[src/rtl/light_pkg.sv]
// Shared definitions for the light command issuer: key codes, FSM state
// encoding and small sizing/decode helpers.
package light_pkg;

    // Keypad codes that map onto lamp commands
    localparam logic [3:0] KEY_ON  = 4'hA;
    localparam logic [3:0] KEY_OFF = 4'hB;

    typedef enum logic [2:0] {
        ST_IDLE     = 3'd0,
        ST_DEBOUNCE = 3'd1,
        ST_ISSUE    = 3'd2,
        ST_WAIT_ACK = 3'd3,
        ST_RELEASE  = 3'd4
    } light_state_t;

    // Largest of three sizing parameters, used to size the shared counters
    function automatic int max3(input int a, input int b, input int c);
        int m;
        m = (a > b) ? a : b;
        m = (m > c) ? m : c;
        return m;
    endfunction

    // True for codes that produce a lamp command
    function automatic logic is_cmd_key(input logic [3:0] code);
        return (code == KEY_ON) || (code == KEY_OFF);
    endfunction

endpackage

[src/rtl/light_cmd_issuer_key_debounce.sv]
// Key stability counter. Tracks the last sampled key level/code and counts
// consecutive unchanged cycles while running. o_stable_valid asserts on the
// cycle whose edge completes DEBOUNCE_CYCLES unchanged cycles.
module key_debounce
    import light_pkg::*;
#(
    parameter int DEBOUNCE_CYCLES = 8,
    parameter int CNT_W           = 5
) (
    input  logic             clk,
    input  logic             reset,
    input  logic             i_clear,
    input  logic             i_run,
    input  logic             i_key_valid,
    input  logic [3:0]       i_key_code,
    output logic             o_stable_valid,
    output logic [3:0]       o_stable_code
);

    localparam logic [CNT_W-1:0] CNT_TERM = CNT_W'(DEBOUNCE_CYCLES - 1);
    localparam logic [CNT_W-1:0] CNT_MAX  = {CNT_W{1'b1}};

    logic [CNT_W-1:0] r_cnt;
    logic             r_valid;
    logic [3:0]       r_code;
    logic             w_same;

    assign w_same = (i_key_valid == r_valid) && (i_key_code == r_code);

    // Capture the key on clear, restart on any change, else count up and saturate
    always_ff @(posedge clk or posedge reset) begin
        if (reset) begin
            r_cnt   <= '0;
            r_valid <= 1'b0;
            r_code  <= 4'h0;
        end else if (i_clear) begin
            r_cnt   <= '0;
            r_valid <= i_key_valid;
            r_code  <= i_key_code;
        end else if (i_run) begin
            if (!w_same) begin
                r_cnt   <= '0;
                r_valid <= i_key_valid;
                r_code  <= i_key_code;
            end else if (r_cnt != CNT_MAX) begin
                r_cnt <= r_cnt + CNT_W'(1);
            end
        end
    end

    assign o_stable_valid = i_run && i_key_valid && w_same && (r_cnt >= CNT_TERM);
    assign o_stable_code  = r_code;

endmodule

[src/rtl/light_cmd_issuer.sv]
// Keypad-to-lamp command issuer. Debounces a key, drives a held ON/OFF
// command with a qualify strobe, waits for the lamp acknowledge with a
// timeout, and blocks re-issue until the key is released.
// Optional feature macro: LIGHT_CMD_RETRY_EN (one automatic re-issue on
// the first acknowledge timeout before flagging err).
//
// state       | meaning
// ------------+-----------------------------------------------------------
// ST_IDLE     | no key; debounce tracker follows the inputs
// ST_DEBOUNCE | key seen, waiting for DEBOUNCE_CYCLES unchanged cycles
// ST_ISSUE    | keypad + StartOn/StartOff driven for HOLD_CYCLES cycles
// ST_WAIT_ACK | command lines low, waiting up to ACK_TIMEOUT for lamp_ack
// ST_RELEASE  | command finished or rejected, waiting for key release
module light_cmd_issuer
    import light_pkg::*;
#(
    parameter int DEBOUNCE_CYCLES = 8,
    parameter int HOLD_CYCLES     = 4,
    parameter int ACK_TIMEOUT     = 16
) (
    input  logic       clk,
    input  logic       reset,
    input  logic       key_valid,
    input  logic [3:0] key_code,
    input  logic       lamp_ack,
    output logic       StartOn,
    output logic       StartOff,
    output logic       keypad,
    output logic       busy,
    output logic       cmd_done,
    output logic       bad_key,
    output logic       err
);

    localparam int CNT_W = $clog2(max3(DEBOUNCE_CYCLES, HOLD_CYCLES, ACK_TIMEOUT)) + 1;

    // Down-counter reload values: terminal count is zero
    localparam logic [CNT_W-1:0] HOLD_LOAD = CNT_W'(HOLD_CYCLES - 1);
    localparam logic [CNT_W-1:0] ACK_LOAD  = CNT_W'(ACK_TIMEOUT - 1);

    light_state_t     r_state;
    logic [CNT_W-1:0] r_tmr;
    logic             r_cmd_on;
    logic             r_start_on;
    logic             r_start_off;
    logic             r_keypad;
    logic             r_busy;
    logic             r_cmd_done;
    logic             r_bad_key;
    logic             r_err;
`ifdef LIGHT_CMD_RETRY_EN
    logic             r_retried;
`endif

    logic             w_deb_clear;
    logic             w_deb_run;
    logic             w_stable_valid;
    logic [3:0]       w_stable_code;
    logic             w_code_on;

    assign w_deb_clear = (r_state == ST_IDLE);
    assign w_deb_run   = (r_state == ST_DEBOUNCE);
    assign w_code_on   = (w_stable_code == KEY_ON);

    key_debounce #(
        .DEBOUNCE_CYCLES (DEBOUNCE_CYCLES),
        .CNT_W           (CNT_W)
    ) u_key_debounce (
        .clk            (clk),
        .reset          (reset),
        .i_clear        (w_deb_clear),
        .i_run          (w_deb_run),
        .i_key_valid    (key_valid),
        .i_key_code     (key_code),
        .o_stable_valid (w_stable_valid),
        .o_stable_code  (w_stable_code)
    );

    // Sequencing FSM with registered command/status outputs
    always_ff @(posedge clk or posedge reset) begin
        if (reset) begin
            r_state     <= ST_IDLE;
            r_tmr       <= '0;
            r_cmd_on    <= 1'b0;
            r_start_on  <= 1'b0;
            r_start_off <= 1'b0;
            r_keypad    <= 1'b0;
            r_busy      <= 1'b0;
            r_cmd_done  <= 1'b0;
            r_bad_key   <= 1'b0;
            r_err       <= 1'b0;
`ifdef LIGHT_CMD_RETRY_EN
            r_retried   <= 1'b0;
`endif
        end else begin
            r_cmd_done <= 1'b0;
            r_bad_key  <= 1'b0;
            case (r_state)
                ST_IDLE: begin
                    if (key_valid) begin
                        r_state <= ST_DEBOUNCE;
                        r_busy  <= 1'b1;
                    end
                end

                ST_DEBOUNCE: begin
                    if (!key_valid) begin
                        r_state <= ST_IDLE;
                        r_busy  <= 1'b0;
                    end else if (w_stable_valid) begin
                        if (is_cmd_key(w_stable_code)) begin
                            r_state     <= ST_ISSUE;
                            r_cmd_on    <= w_code_on;
                            r_start_on  <= w_code_on;
                            r_start_off <= !w_code_on;
                            r_keypad    <= 1'b1;
                            r_err       <= 1'b0;
                            r_tmr       <= HOLD_LOAD;
`ifdef LIGHT_CMD_RETRY_EN
                            r_retried   <= 1'b0;
`endif
                        end else begin
                            r_state   <= ST_RELEASE;
                            r_bad_key <= 1'b1;
                        end
                    end
                end

                ST_ISSUE: begin
                    if (r_tmr == '0) begin
                        r_state     <= ST_WAIT_ACK;
                        r_start_on  <= 1'b0;
                        r_start_off <= 1'b0;
                        r_keypad    <= 1'b0;
                        r_tmr       <= ACK_LOAD;
                    end else begin
                        r_tmr <= r_tmr - CNT_W'(1);
                    end
                end

                ST_WAIT_ACK: begin
                    // Acknowledge is checked first so it wins on the expiry cycle
                    if (lamp_ack) begin
                        r_state    <= ST_RELEASE;
                        r_cmd_done <= 1'b1;
                        r_tmr      <= '0;
                    end else if (r_tmr == '0) begin
`ifdef LIGHT_CMD_RETRY_EN
                        if (!r_retried) begin
                            r_state     <= ST_ISSUE;
                            r_retried   <= 1'b1;
                            r_start_on  <= r_cmd_on;
                            r_start_off <= !r_cmd_on;
                            r_keypad    <= 1'b1;
                            r_err       <= 1'b0;
                            r_tmr       <= HOLD_LOAD;
                        end else begin
                            r_state <= ST_RELEASE;
                            r_err   <= 1'b1;
                        end
`else
                        r_state <= ST_RELEASE;
                        r_err   <= 1'b1;
`endif
                    end else begin
                        r_tmr <= r_tmr - CNT_W'(1);
                    end
                end

                ST_RELEASE: begin
                    if (!key_valid) begin
                        r_state <= ST_IDLE;
                        r_busy  <= 1'b0;
                    end
                end

                default: begin
                    r_state     <= ST_IDLE;
                    r_tmr       <= '0;
                    r_start_on  <= 1'b0;
                    r_start_off <= 1'b0;
                    r_keypad    <= 1'b0;
                    r_busy      <= 1'b0;
                end
            endcase
        end
    end

    assign StartOn  = r_start_on;
    assign StartOff = r_start_off;
    assign keypad   = r_keypad;
    assign busy     = r_busy;
    assign cmd_done = r_cmd_done;
    assign bad_key  = r_bad_key;
    assign err      = r_err;

endmodule

[config.mk]
export PLATFORM = ihp-sg13g2
export DESIGN_NAME = light_cmd_issuer
export DESIGN_NICKNAME = d
export VERILOG_FILES = /design/src/rtl/light_pkg.sv /design/src/rtl/light_cmd_issuer_key_debounce.sv /design/src/rtl/light_cmd_issuer.sv
export SDC_FILE = /design/constraint.sdc
export NUM_CORES = 1
export LEC_CHECK = 0
export BUFFER_PORTS_ARGS = -buffer_cell sg13g2_buf_2
export CAP_MARGIN = 0
export CELL_PAD_IN_SITES_DETAIL_PLACEMENT = 1
export CELL_PAD_IN_SITES_GLOBAL_PLACEMENT = 2
export CORE_AREA = 35 35 118 121
export DETAILED_ROUTE_END_ITERATION = 12
export DIE_AREA = 0 0 153 156
export GPL_TIMING_DRIVEN = 0
export PLACE_DENSITY = 0.77
export SLEW_MARGIN = 20
export SYNTH_ARGS = -nofsm -noshare
export SYNTH_HDL_FRONTEND = slang
export SYNTH_SLANG_ARGS = --single-unit
[constraint.sdc]
create_clock -name clk -period 1.3 [get_ports clk]
set_input_delay 0.26 -clock clk [delete_from_list [all_inputs] [get_ports clk]]
set_output_delay 0.26 -clock clk [all_outputs]
set_load 0.01 [all_outputs]
==> impl_metrics.ini, run 1 <==
[synth]
yosysUniqueCellTypes = 32
syn_inst = 159
synth.top_cell.area_share = 0.477
synth_sequential_area_ratio = 0.477
syn_avg_cell_area_um2 = 16.2
ys_seq_elements = 25
yosysMostFrequentCell = dfrbpq_1
yosysWarningCount = 1
synthFlopType = dfrbpq_1
synth_area_leaders = dfrbpq_1 48%, o21ai_1 4.9%, mux2_1 4.2%, a21oi_1 3.9%, nor2_1 3.7%
synth_area_mm2 = 0.00257
synthTopCellsByCount = 25 x dfrbpq_1, 14 x o21ai_1, 13 x nor2_1
synth_largest_area_cell = dfrbpq_1
synth_fp_nets = 167

[clock_tree]
cts_sinks = 25
max-clock-path-buffers = 2
clk_pin_slew_ps = 50
cts_buffers = 5
insertion_delay_ps = 200
cts_tree = done
cts_root_buf = buf_4
cts-htree-levels = 2

[worst_setup_path]
cp_max_fo = 8
critPathArrivalTime_ps = 1330
crit_required_ps = 1390
r2r_slack_ps = 60
rr_worst_depth = 8
start_kind = flop
cp-end-kind = flop
crit_type = reg2reg
cp-startpoint = r_state[2]
r2r-end = r_state[0]
timing.rr.start = r_state[2]
crit_end = r_state[0]

[sta]
period_minus_slack_ps = 1240
slew_headroom = 0.900
period_share = 0.954
worst_pin_slew_ps = 250
setup-tns-final_ps = 0
whs_ps = 252
drv_fanout = 0
max_freq_mhz = 806
hold_viol = 0
setup_viol = 0
drv_slew = 0
clock_skew_ps = 8.96

[layout]
fillCellCount = 505
nNetsFinal = 213
final_core_utilization = 0.440
area_delta_synth_final_pct = 17.7
diodes = 0
drive_above_1_share = 0.218

[min_path]
hold_class = in2reg

[run_status]
outcome = finished clean

[floorplanning]
initial_core_util = 0.374
taps = 0
die-area_mm2 = 0.0239
chipWidth_um = 153
die_h_um = 156
rows = 22
ios = 15
core_mm2 = 0.00687

[pwr]
p_comb_frac = 0.371
p_clk_frac = 0.114
p_sw_mw = 0.867
p_int_mw = 2.03
power.density_mw_per_mm2 = 960
peakVddDrop_uv = 6430
seq_power_share = 0.515
swShare = 0.299
leakagePower_nw = 232

[drt]
totalWireLength_um = 5580
drc_errors = 0
wl_per_cell_um = 27.1
drt_iter0_markers = 92
num_vias = 1291
drt_pass1_iterations = 4
vias_per_cell = 6.27
wl_metal3_um = 2400
top_layer_used = Metal4
metal2Wirelength_um = 3050
wl_metal4_um = 133
ant_nets = 0

[global_route]
grt_pass1_vias = 1322
grt_first_pass_wirelength_um = 8270
track_usage = 0.0303
antenna_found_initial = 0
grt_max_degree = 9
grt-ovfl-total = 0

[place]
post-dp-hpwl_um = 4120
place_congestion = 0.493
port_buffers = 14

[run]
maxCapViolations = 0
## metal layers
metal,GRT usage,vias up
Metal5,0,-
Metal1,-,660
Metal2,0.0758,613
Metal3,0.0485,18
Metal4,0,0
## power by group through the flow
stage | clock (mW) | sequential [mW] | combinational, mW
floorplan | 0 | 1.47 | 0.669
global placement | 0 | 1.49 | 0.879
detailed placement | 0 | 1.50 | 0.928
CTS | 0.344 | 1.49 | 0.985
global route | 0.365 | 1.52 | 1.18
finish | 0.331 | 1.49 | 1.08
## sequential cells by signal, summed over array words and instances, names as in the netlist
name                          cells
r_state                           3
busy                              1
StartOn                           1
u_key_debounce.o_stable_code      4
u_key_debounce.r_cnt              5
r_tmr                             5
bad_key                           1
StartOff                          1
cmd_done                          1
keypad                            1
u_key_debounce.r_valid            1
err                               1
## worst max-delay path, cell delays in order, from the launching register on
cell and delay [ps]:
dfrbpq_1 220, buf_2 100, buf_1 170, nand3b_1 120, buf_2 130, o21ai_1 70
buf_2 100, or2_1 110, a21o_1 110
## per-stage QoR
stage,std cells,power (mW),worst slack (ps),instance area (um^2)
2_1_floorplan,159,2.14,155,2570
3_3_place_gp,173,2.36,-60.0,2700
3_5_place_dp,182,2.43,-168,2760
4_1_cts,194,2.82,9.97,2900
5_1_grt,206,3.06,-42.6,3020
6_report,206,2.90,59.8,3020
## cells in the final DEF (no fill, tap or decap), drive strengths merged
cell type,count
nor2b,4
a22oi,3
a21oi,12
inv,14
nand3,6
nor3,9
mux2,6
and3,1
dfrbpq,25
nand2b,6
a21o,3
a221oi,1
nand2,9
nand4,1
xor2,5
buf,50
nor2,14
and2,4
or2,7
nor4,1
nand3b,3
or3,1
or4,5
o21ai,14
xnor2,2
## how the worst min path moves through the flow
stage / from / endpoint / slack, ps / cells past startpoint
after global placement: r_tmr[3] / r_tmr[3] / 290 / 2
after detailed placement: StartOff / StartOff / 290 / 2
after CTS: lamp_ack / cmd_done / 240 / 2
after global routing: lamp_ack / cmd_done / 240 / 2
after floorplan: r_tmr[3] / r_tmr[3] / 270 / 2
final: lamp_ack / cmd_done / 250 / 2
## cells by family (layout without fill, tap and decap cells)
kind of cell | Yosys count | after routing | share of synthesized area
AND/OR/NAND/NOR | 71 | 71 | 0.258
multiplexers | 6 | 6 | 0.0424
AO/OA/AOI/OAI | 33 | 33 | 0.127
buffers and inverters | 17 | 64 | 0.0558
XOR/XNOR | 7 | 7 | 0.0395
flip-flops | 25 | 25 | 0.477
## cell type report
cell class	count	area [um^2]	share of cell area
repair buffers	39	339	0.112
clock buffers	5	72.6	0.0240
inverters	11	59.9	0.0198
plain buffers	6	85.3	0.0282
multi-input cells	117	1220	0.403
flip-flops and latches	25	1230	0.408
clock inverters	3	16.3	0.00540
## what timing repair did
action,in CTS,in global routing
hold buffers,0,0
setup buffers,4,12
pin swaps,2,6
resized for setup,5,9
gates cloned,0,0
setup endpoints to repair,11,11
No activity file was read; power rests on OpenSTA's default activity.
==> inputs of run 2 (changes only) <==
--- a/config.mk
+++ b/config.mk
@@ -9,11 +9,12 @@
 export CAP_MARGIN = 0
 export CELL_PAD_IN_SITES_DETAIL_PLACEMENT = 1
 export CELL_PAD_IN_SITES_GLOBAL_PLACEMENT = 2
-export CORE_AREA = 35 35 118 121
+export CORE_AREA = 35 35 115 118
 export DETAILED_ROUTE_END_ITERATION = 12
-export DIE_AREA = 0 0 153 156
+export DIE_AREA = 0 0 150 153
 export GPL_TIMING_DRIVEN = 0
-export PLACE_DENSITY = 0.77
+export PLACE_DENSITY = 0.82
+export SETUP_SLACK_MARGIN = 0.15
 export SLEW_MARGIN = 20
 export SYNTH_ARGS = -nofsm -noshare
 export SYNTH_HDL_FRONTEND = slang
==> constraint.sdc (replaced) <==
create_clock -name clk -period 1.55 [get_ports clk]
set_input_delay 0.31 -clock clk [delete_from_list [all_inputs] [get_ports clk]]
set_output_delay 0.31 -clock clk [all_outputs]
set_load 0.01 [all_outputs]
==> impl_metrics.ini, run 2 (same netlist as run 1, synthesis figures left out) <==
[run_status]
outcome = finished clean

[layout]
area_delta_synth_final_pct = 12.6
most-common-layout-cells = 25 x dfrbpq_1, 17 x buf_2, 14 x inv_1, 14 x o21ai_1, 13 x nor2_1
nNetsFinal = 200
diodes = 0
final-seq-area_mm2 = 0.00122
final_area_mm2 = 0.00289
final_common_cell = dfrbpq_1
multi_input_area_mm2 = 0.00121
drive_above_1_share = 0.187
fillCellCount = 452

[worst_setup_path]
crit_chain = buf_2 > buf_1 > nor2b_1 > nand2b_2 > a21oi_2 > buf_1 > nor2_1 > a21oi_1
crit_type = reg2reg
cp_common_cell = buf_1
crit_required_ps = 1620
cp-startpoint = r_state[2]
timing.rr.start = r_state[2]
crit_slowest_cell = dfrbpq_1
cp-end-kind = flop
critPathArrivalTime_ps = 1400
cp_max_fo = 8
critPathMaxStageDelay_ps = 200
start_kind = flop
rr_worst_depth = 8

[global_route]
metal3_usage = 0.0529
grt_first_pass_wirelength_um = 8240
gr-max-usage-layer = Metal2
grt_use_metal2 = 0.0730
grt-ovfl-total = 0
grt_max_degree = 9
track_usage = 0.0310
grt_pass1_vias = 1314
antenna_found_initial = 0
metal4_usage = 0

[place]
placed_area_mm2 = 0.00275
place_congestion = 0.506
port_buffers = 14
post-dp-hpwl_um = 4070

[floorplanning]
taps = 0
chipWidth_um = 150
die_h_um = 153
rows = 21
die-area_mm2 = 0.0230
initial_core_util = 0.406
core_mm2 = 0.00633
ios = 15

[clock_tree]
cts_sinks = 25
insertion_delay_ps = 200
cts_root_buf = buf_4
hold_buffers = 0
clk_pin_slew_ps = 50
cts-htree-levels = 2
cts_buffers = 5
max-clock-path-buffers = 2
cts_tree = done

[drt]
drt_pass1_iterations = 4
drt_iter0_markers = 51
vias_per_cell = 6.31
drc_errors = 0
num_vias = 1218
wl_per_cell_um = 26.9
totalWireLength_um = 5190
ant_nets = 0

[min_path]
min_from = StartOff
min_path_cells = 2
hold_class = reg2reg

[pwr]
p_clk_frac = 0.117
seq_power_share = 0.532
leakagePower_nw = 207
swShare = 0.296
p_sw_mw = 0.690
p_comb_frac = 0.351
p_int_mw = 1.64
peakVddDrop_uv = 4970
power.density_mw_per_mm2 = 807

[sta]
period_minus_slack_ps = 1330
drv_fanout = 0
hold_viol = 0
drv_slew = 0
max_freq_mhz = 752
setup_viol = 0
worst_pin_slew_ps = 272
setup-tns-final_ps = 0
period_share = 0.858
clock_skew_ps = 2.72
slew_headroom = 0.891
rsz0062_at_grt = true

[run]
maxCapViolations = 0
[run 2: cell count changes in the layout (fill, tap and decap cells not counted), sizes merged]
cell	delta
buf	-13
[run 2: final timing paths]
kind	end	slack, ps
setup / recovery	r_tmr[4]	220
hold / removal	StartOff	300
setup reg to reg	r_tmr[4]	220
hold reg to reg	StartOff	300
max in group asynchronous	u_key_debounce.r_cnt[1]	730
min in group asynchronous	u_key_debounce.r_cnt[3]	510
[run 2: worst max-delay path, delay by kind of cell (launching register included)]
| kind | cells | cell delay [ps] |
|---|---|---|
| AO/OA/AOI/OAI | 2 | 250 |
| AND/OR/NAND/NOR | 3 | 370 |
| buffers and inverters | 3 | 380 |
| flip-flops | 1 | 200 |
[run 2: metal layers]
metal / share of wire / vias up / wire [um]
Metal5: 0 / - / 0
Metal3: 0.47 / 13 / 2430
Metal4: 0.0085 / 0 / 44
Metal2: 0.52 / 574 / 2710
Metal1: - / 631 / -
[run 2: through the flow]
step | worst slack [ps] | hold slack [ps] | power, mW | utilization | instances
6_report | 221 | 301 | 2.33 | 0.457 | 193
5_1_grt | 124 | 289 | 2.47 | 0.457 | 193
3_5_place_dp | 109 | 292 | 2.03 | 0.435 | 181
2_1_floorplan | 361 | 275 | 1.80 | - | 159
4_1_cts | 168 | 292 | 2.31 | 0.450 | 189
3_3_place_gp | 142 | 288 | 1.97 | 0.426 | 173
[run 2: cell type report]
| class | count | share of cell area |
|---|---|---|
| inverters | 11 | 0.0207 |
| repair buffers | 26 | 0.0778 |
| clock buffers | 5 | 0.0251 |
| plain buffers | 6 | 0.0289 |
| multi-input cells | 117 | 0.418 |
| flip-flops and latches | 25 | 0.423 |
| clock inverters | 3 | 0.00565 |
[run 2: repair_timing]
item	in CTS	in global routing
pin swaps	0	2
endpoints found under the setup margin	5	12
setup buffers	0	4
gates resized for setup	1	4
[run 2: power groups by stage]
| stage | clock, mW | combinational (mW) | sequential [mW] |
|---|---|---|---|
| 4_1_cts | 0.283 | 0.782 | 1.24 |
| 5_1_grt | 0.304 | 0.912 | 1.26 |
| 3_3_place_gp | 0 | 0.729 | 1.25 |
| 6_report | 0.274 | 0.818 | 1.24 |
| 2_1_floorplan | 0 | 0.561 | 1.24 |
| 3_5_place_dp | 0 | 0.776 | 1.26 |
==> inputs of run 3 (changes only) <==
--- a/config.mk
+++ b/config.mk
@@ -13,8 +13,9 @@
 export DETAILED_ROUTE_END_ITERATION = 12
 export DIE_AREA = 0 0 150 153
 export GPL_TIMING_DRIVEN = 0
-export PLACE_DENSITY = 0.82
+export PLACE_DENSITY_LB_ADDON = 0.15
 export SETUP_SLACK_MARGIN = 0.15
+export SKIP_LAST_GASP = 1
 export SLEW_MARGIN = 20
 export SYNTH_ARGS = -nofsm -noshare
 export SYNTH_HDL_FRONTEND = slang
==> impl_metrics.ini, run 3 (same netlist as run 1, synthesis figures left out) <==
[run_status]
outcome = finished clean

[clock_tree]
max-clock-path-buffers = 2
cts_tree = done
clk_pin_slew_ps = 50
cts_root_buf = buf_4
cts_sinks = 25
insertion_delay_ps = 200
cts_buffers = 5
cts-htree-levels = 2
hold_buffers = 0

[pwr]
swShare = 0.292
peakVddDrop_uv = 5430
power.density_mw_per_mm2 = 804
p_clk_frac = 0.116
p_int_mw = 1.65
seq_power_share = 0.532
p_sw_mw = 0.683
leakagePower_nw = 203
p_comb_frac = 0.352

[worst_setup_path]
crit_type = reg2reg
start_kind = flop
crit_slowest_cell = dfrbpq_1
crit_required_ps = 1630
r2r_slack_ps = 230
cp-end-kind = flop
critPathMaxStageDelay_ps = 210
cp_common_cell = buf_2
cp_max_fo = 8
crit_chain = buf_2 > buf_1 > nor2b_1 > nand2b_1 > a21oi_2 > buf_2 > or2_1 > a21oi_1
critPathArrivalTime_ps = 1400

[layout]
drive_above_1_share = 0.179
nNetsFinal = 203
most-common-layout-cells = 25 x dfrbpq_1, 18 x buf_2, 14 x inv_1, 14 x o21ai_1, 13 x nor2_1
final_area_mm2 = 0.00291
final_core_utilization = 0.460
diodes = 0
fillCellCount = 466
final_common_cell = dfrbpq_1
area_delta_synth_final_pct = 13.1

[drt]
drc_errors = 0
wl_metal4_um = 36
totalWireLength_um = 4910
wl_per_cell_um = 25.1
drt_iter0_markers = 53
ant_nets = 0
wl_metal3_um = 2400
vias_per_cell = 6.15
num_vias = 1205
drt_pass1_iterations = 4
metal2Wirelength_um = 2480

[sta]
setup-tns-final_ps = 0
slew_headroom = 0.894
hold_viol = 0
setup_ws_ps = 234
max_freq_mhz = 760
clock_skew_ps = 11.5
worst_pin_slew_ps = 265
whs_ps = 301
drv_slew = 0
setup_viol = 0
drv_fanout = 0
period_minus_slack_ps = 1320
rsz0062_at_grt = true
period_share = 0.849

[min_path]
hold_class = reg2reg

[place]
placed_area_mm2 = 0.00275
dpl_worst_slack_ps = 71.5
post-dp-hpwl_um = 3830
port_buffers = 14
place_congestion = 0.495

[global_route]
grt_pass1_vias = 1335
antenna_found_initial = 0
grt_max_degree = 9
grt_first_pass_wirelength_um = 7820
track_usage = 0.0295
grt-ovfl-total = 0

[floorplanning]
die-area_mm2 = 0.0230
initial_core_util = 0.406
chipWidth_um = 150
rows = 21
die_h_um = 153
ios = 15
taps = 0
core_mm2 = 0.00633

[run]
maxCapViolations = 0
run 3: final cells by class:
type | count | area, um^2 | share of cell area
clock inverter | 3 | 16.3 | 0.00562
inverter | 11 | 59.9 | 0.0206
buffer | 6 | 83.5 | 0.0287
multi-input combinational | 117 | 1200 | 0.413
sequential | 25 | 1220 | 0.421
clock buffer | 5 | 72.6 | 0.0250
timing repair buffer | 29 | 249 | 0.0855
run 3: through the flow:
step / power, mW / std cells
2_1_floorplan: 1.80 / 159
3_3_place_gp: 1.99 / 173
3_5_place_dp: 2.03 / 181
4_1_cts: 2.32 / 191
5_1_grt: 2.47 / 196
6_report: 2.34 / 196
run 3: worst paths after layout:
| check | start | endpoint | depth (start not counted) |
|---|---|---|---|
| worst min register to register | StartOff | StartOff | 2 |
| worst min-delay path | StartOff | StartOff | 2 |
| min in group asynchronous | reset | u_key_debounce.r_cnt[4] | 3 |
| worst max-delay path | r_state[2] | r_state[1] | 8 |
| max in group asynchronous | reset | u_key_debounce.r_cnt[1] | 4 |
| worst max register to register | r_state[2] | r_state[1] | 8 |
run 3: routing by layer:
layer,track usage,up-vias,share of wire
Metal1,-,641,-
Metal2,0.0635,555,0.50
Metal4,0,0,0.0073
Metal5,0,-,0
Metal3,0.0552,9,0.49
run 3: critical path, delay by kind of cell (launching register included):
| family | cells | cell delay [ps] |
|---|---|---|
| AOI/OAI and AO/OA | 2 | 210 |
| buffers and inverters | 3 | 380 |
| DFF | 1 | 210 |
| and+or+nand+nor | 3 | 410 |
run 3: what timing repair did:
item / in CTS / in global routing
setup buffers: 2 / 5
pin swaps: 1 / 1
gates resized for setup: 2 / 1
setup endpoints to repair: 7 / 7
run 3: power by group through the flow:
stage	Clock, mW	Combinational [mW]	Sequential (mW)
2_1_floorplan	0	0.561	1.24
3_3_place_gp	0	0.740	1.25
3_5_place_dp	0	0.770	1.26
4_1_cts	0.280	0.792	1.24
5_1_grt	0.300	0.913	1.26
6_report	0.270	0.823	1.24
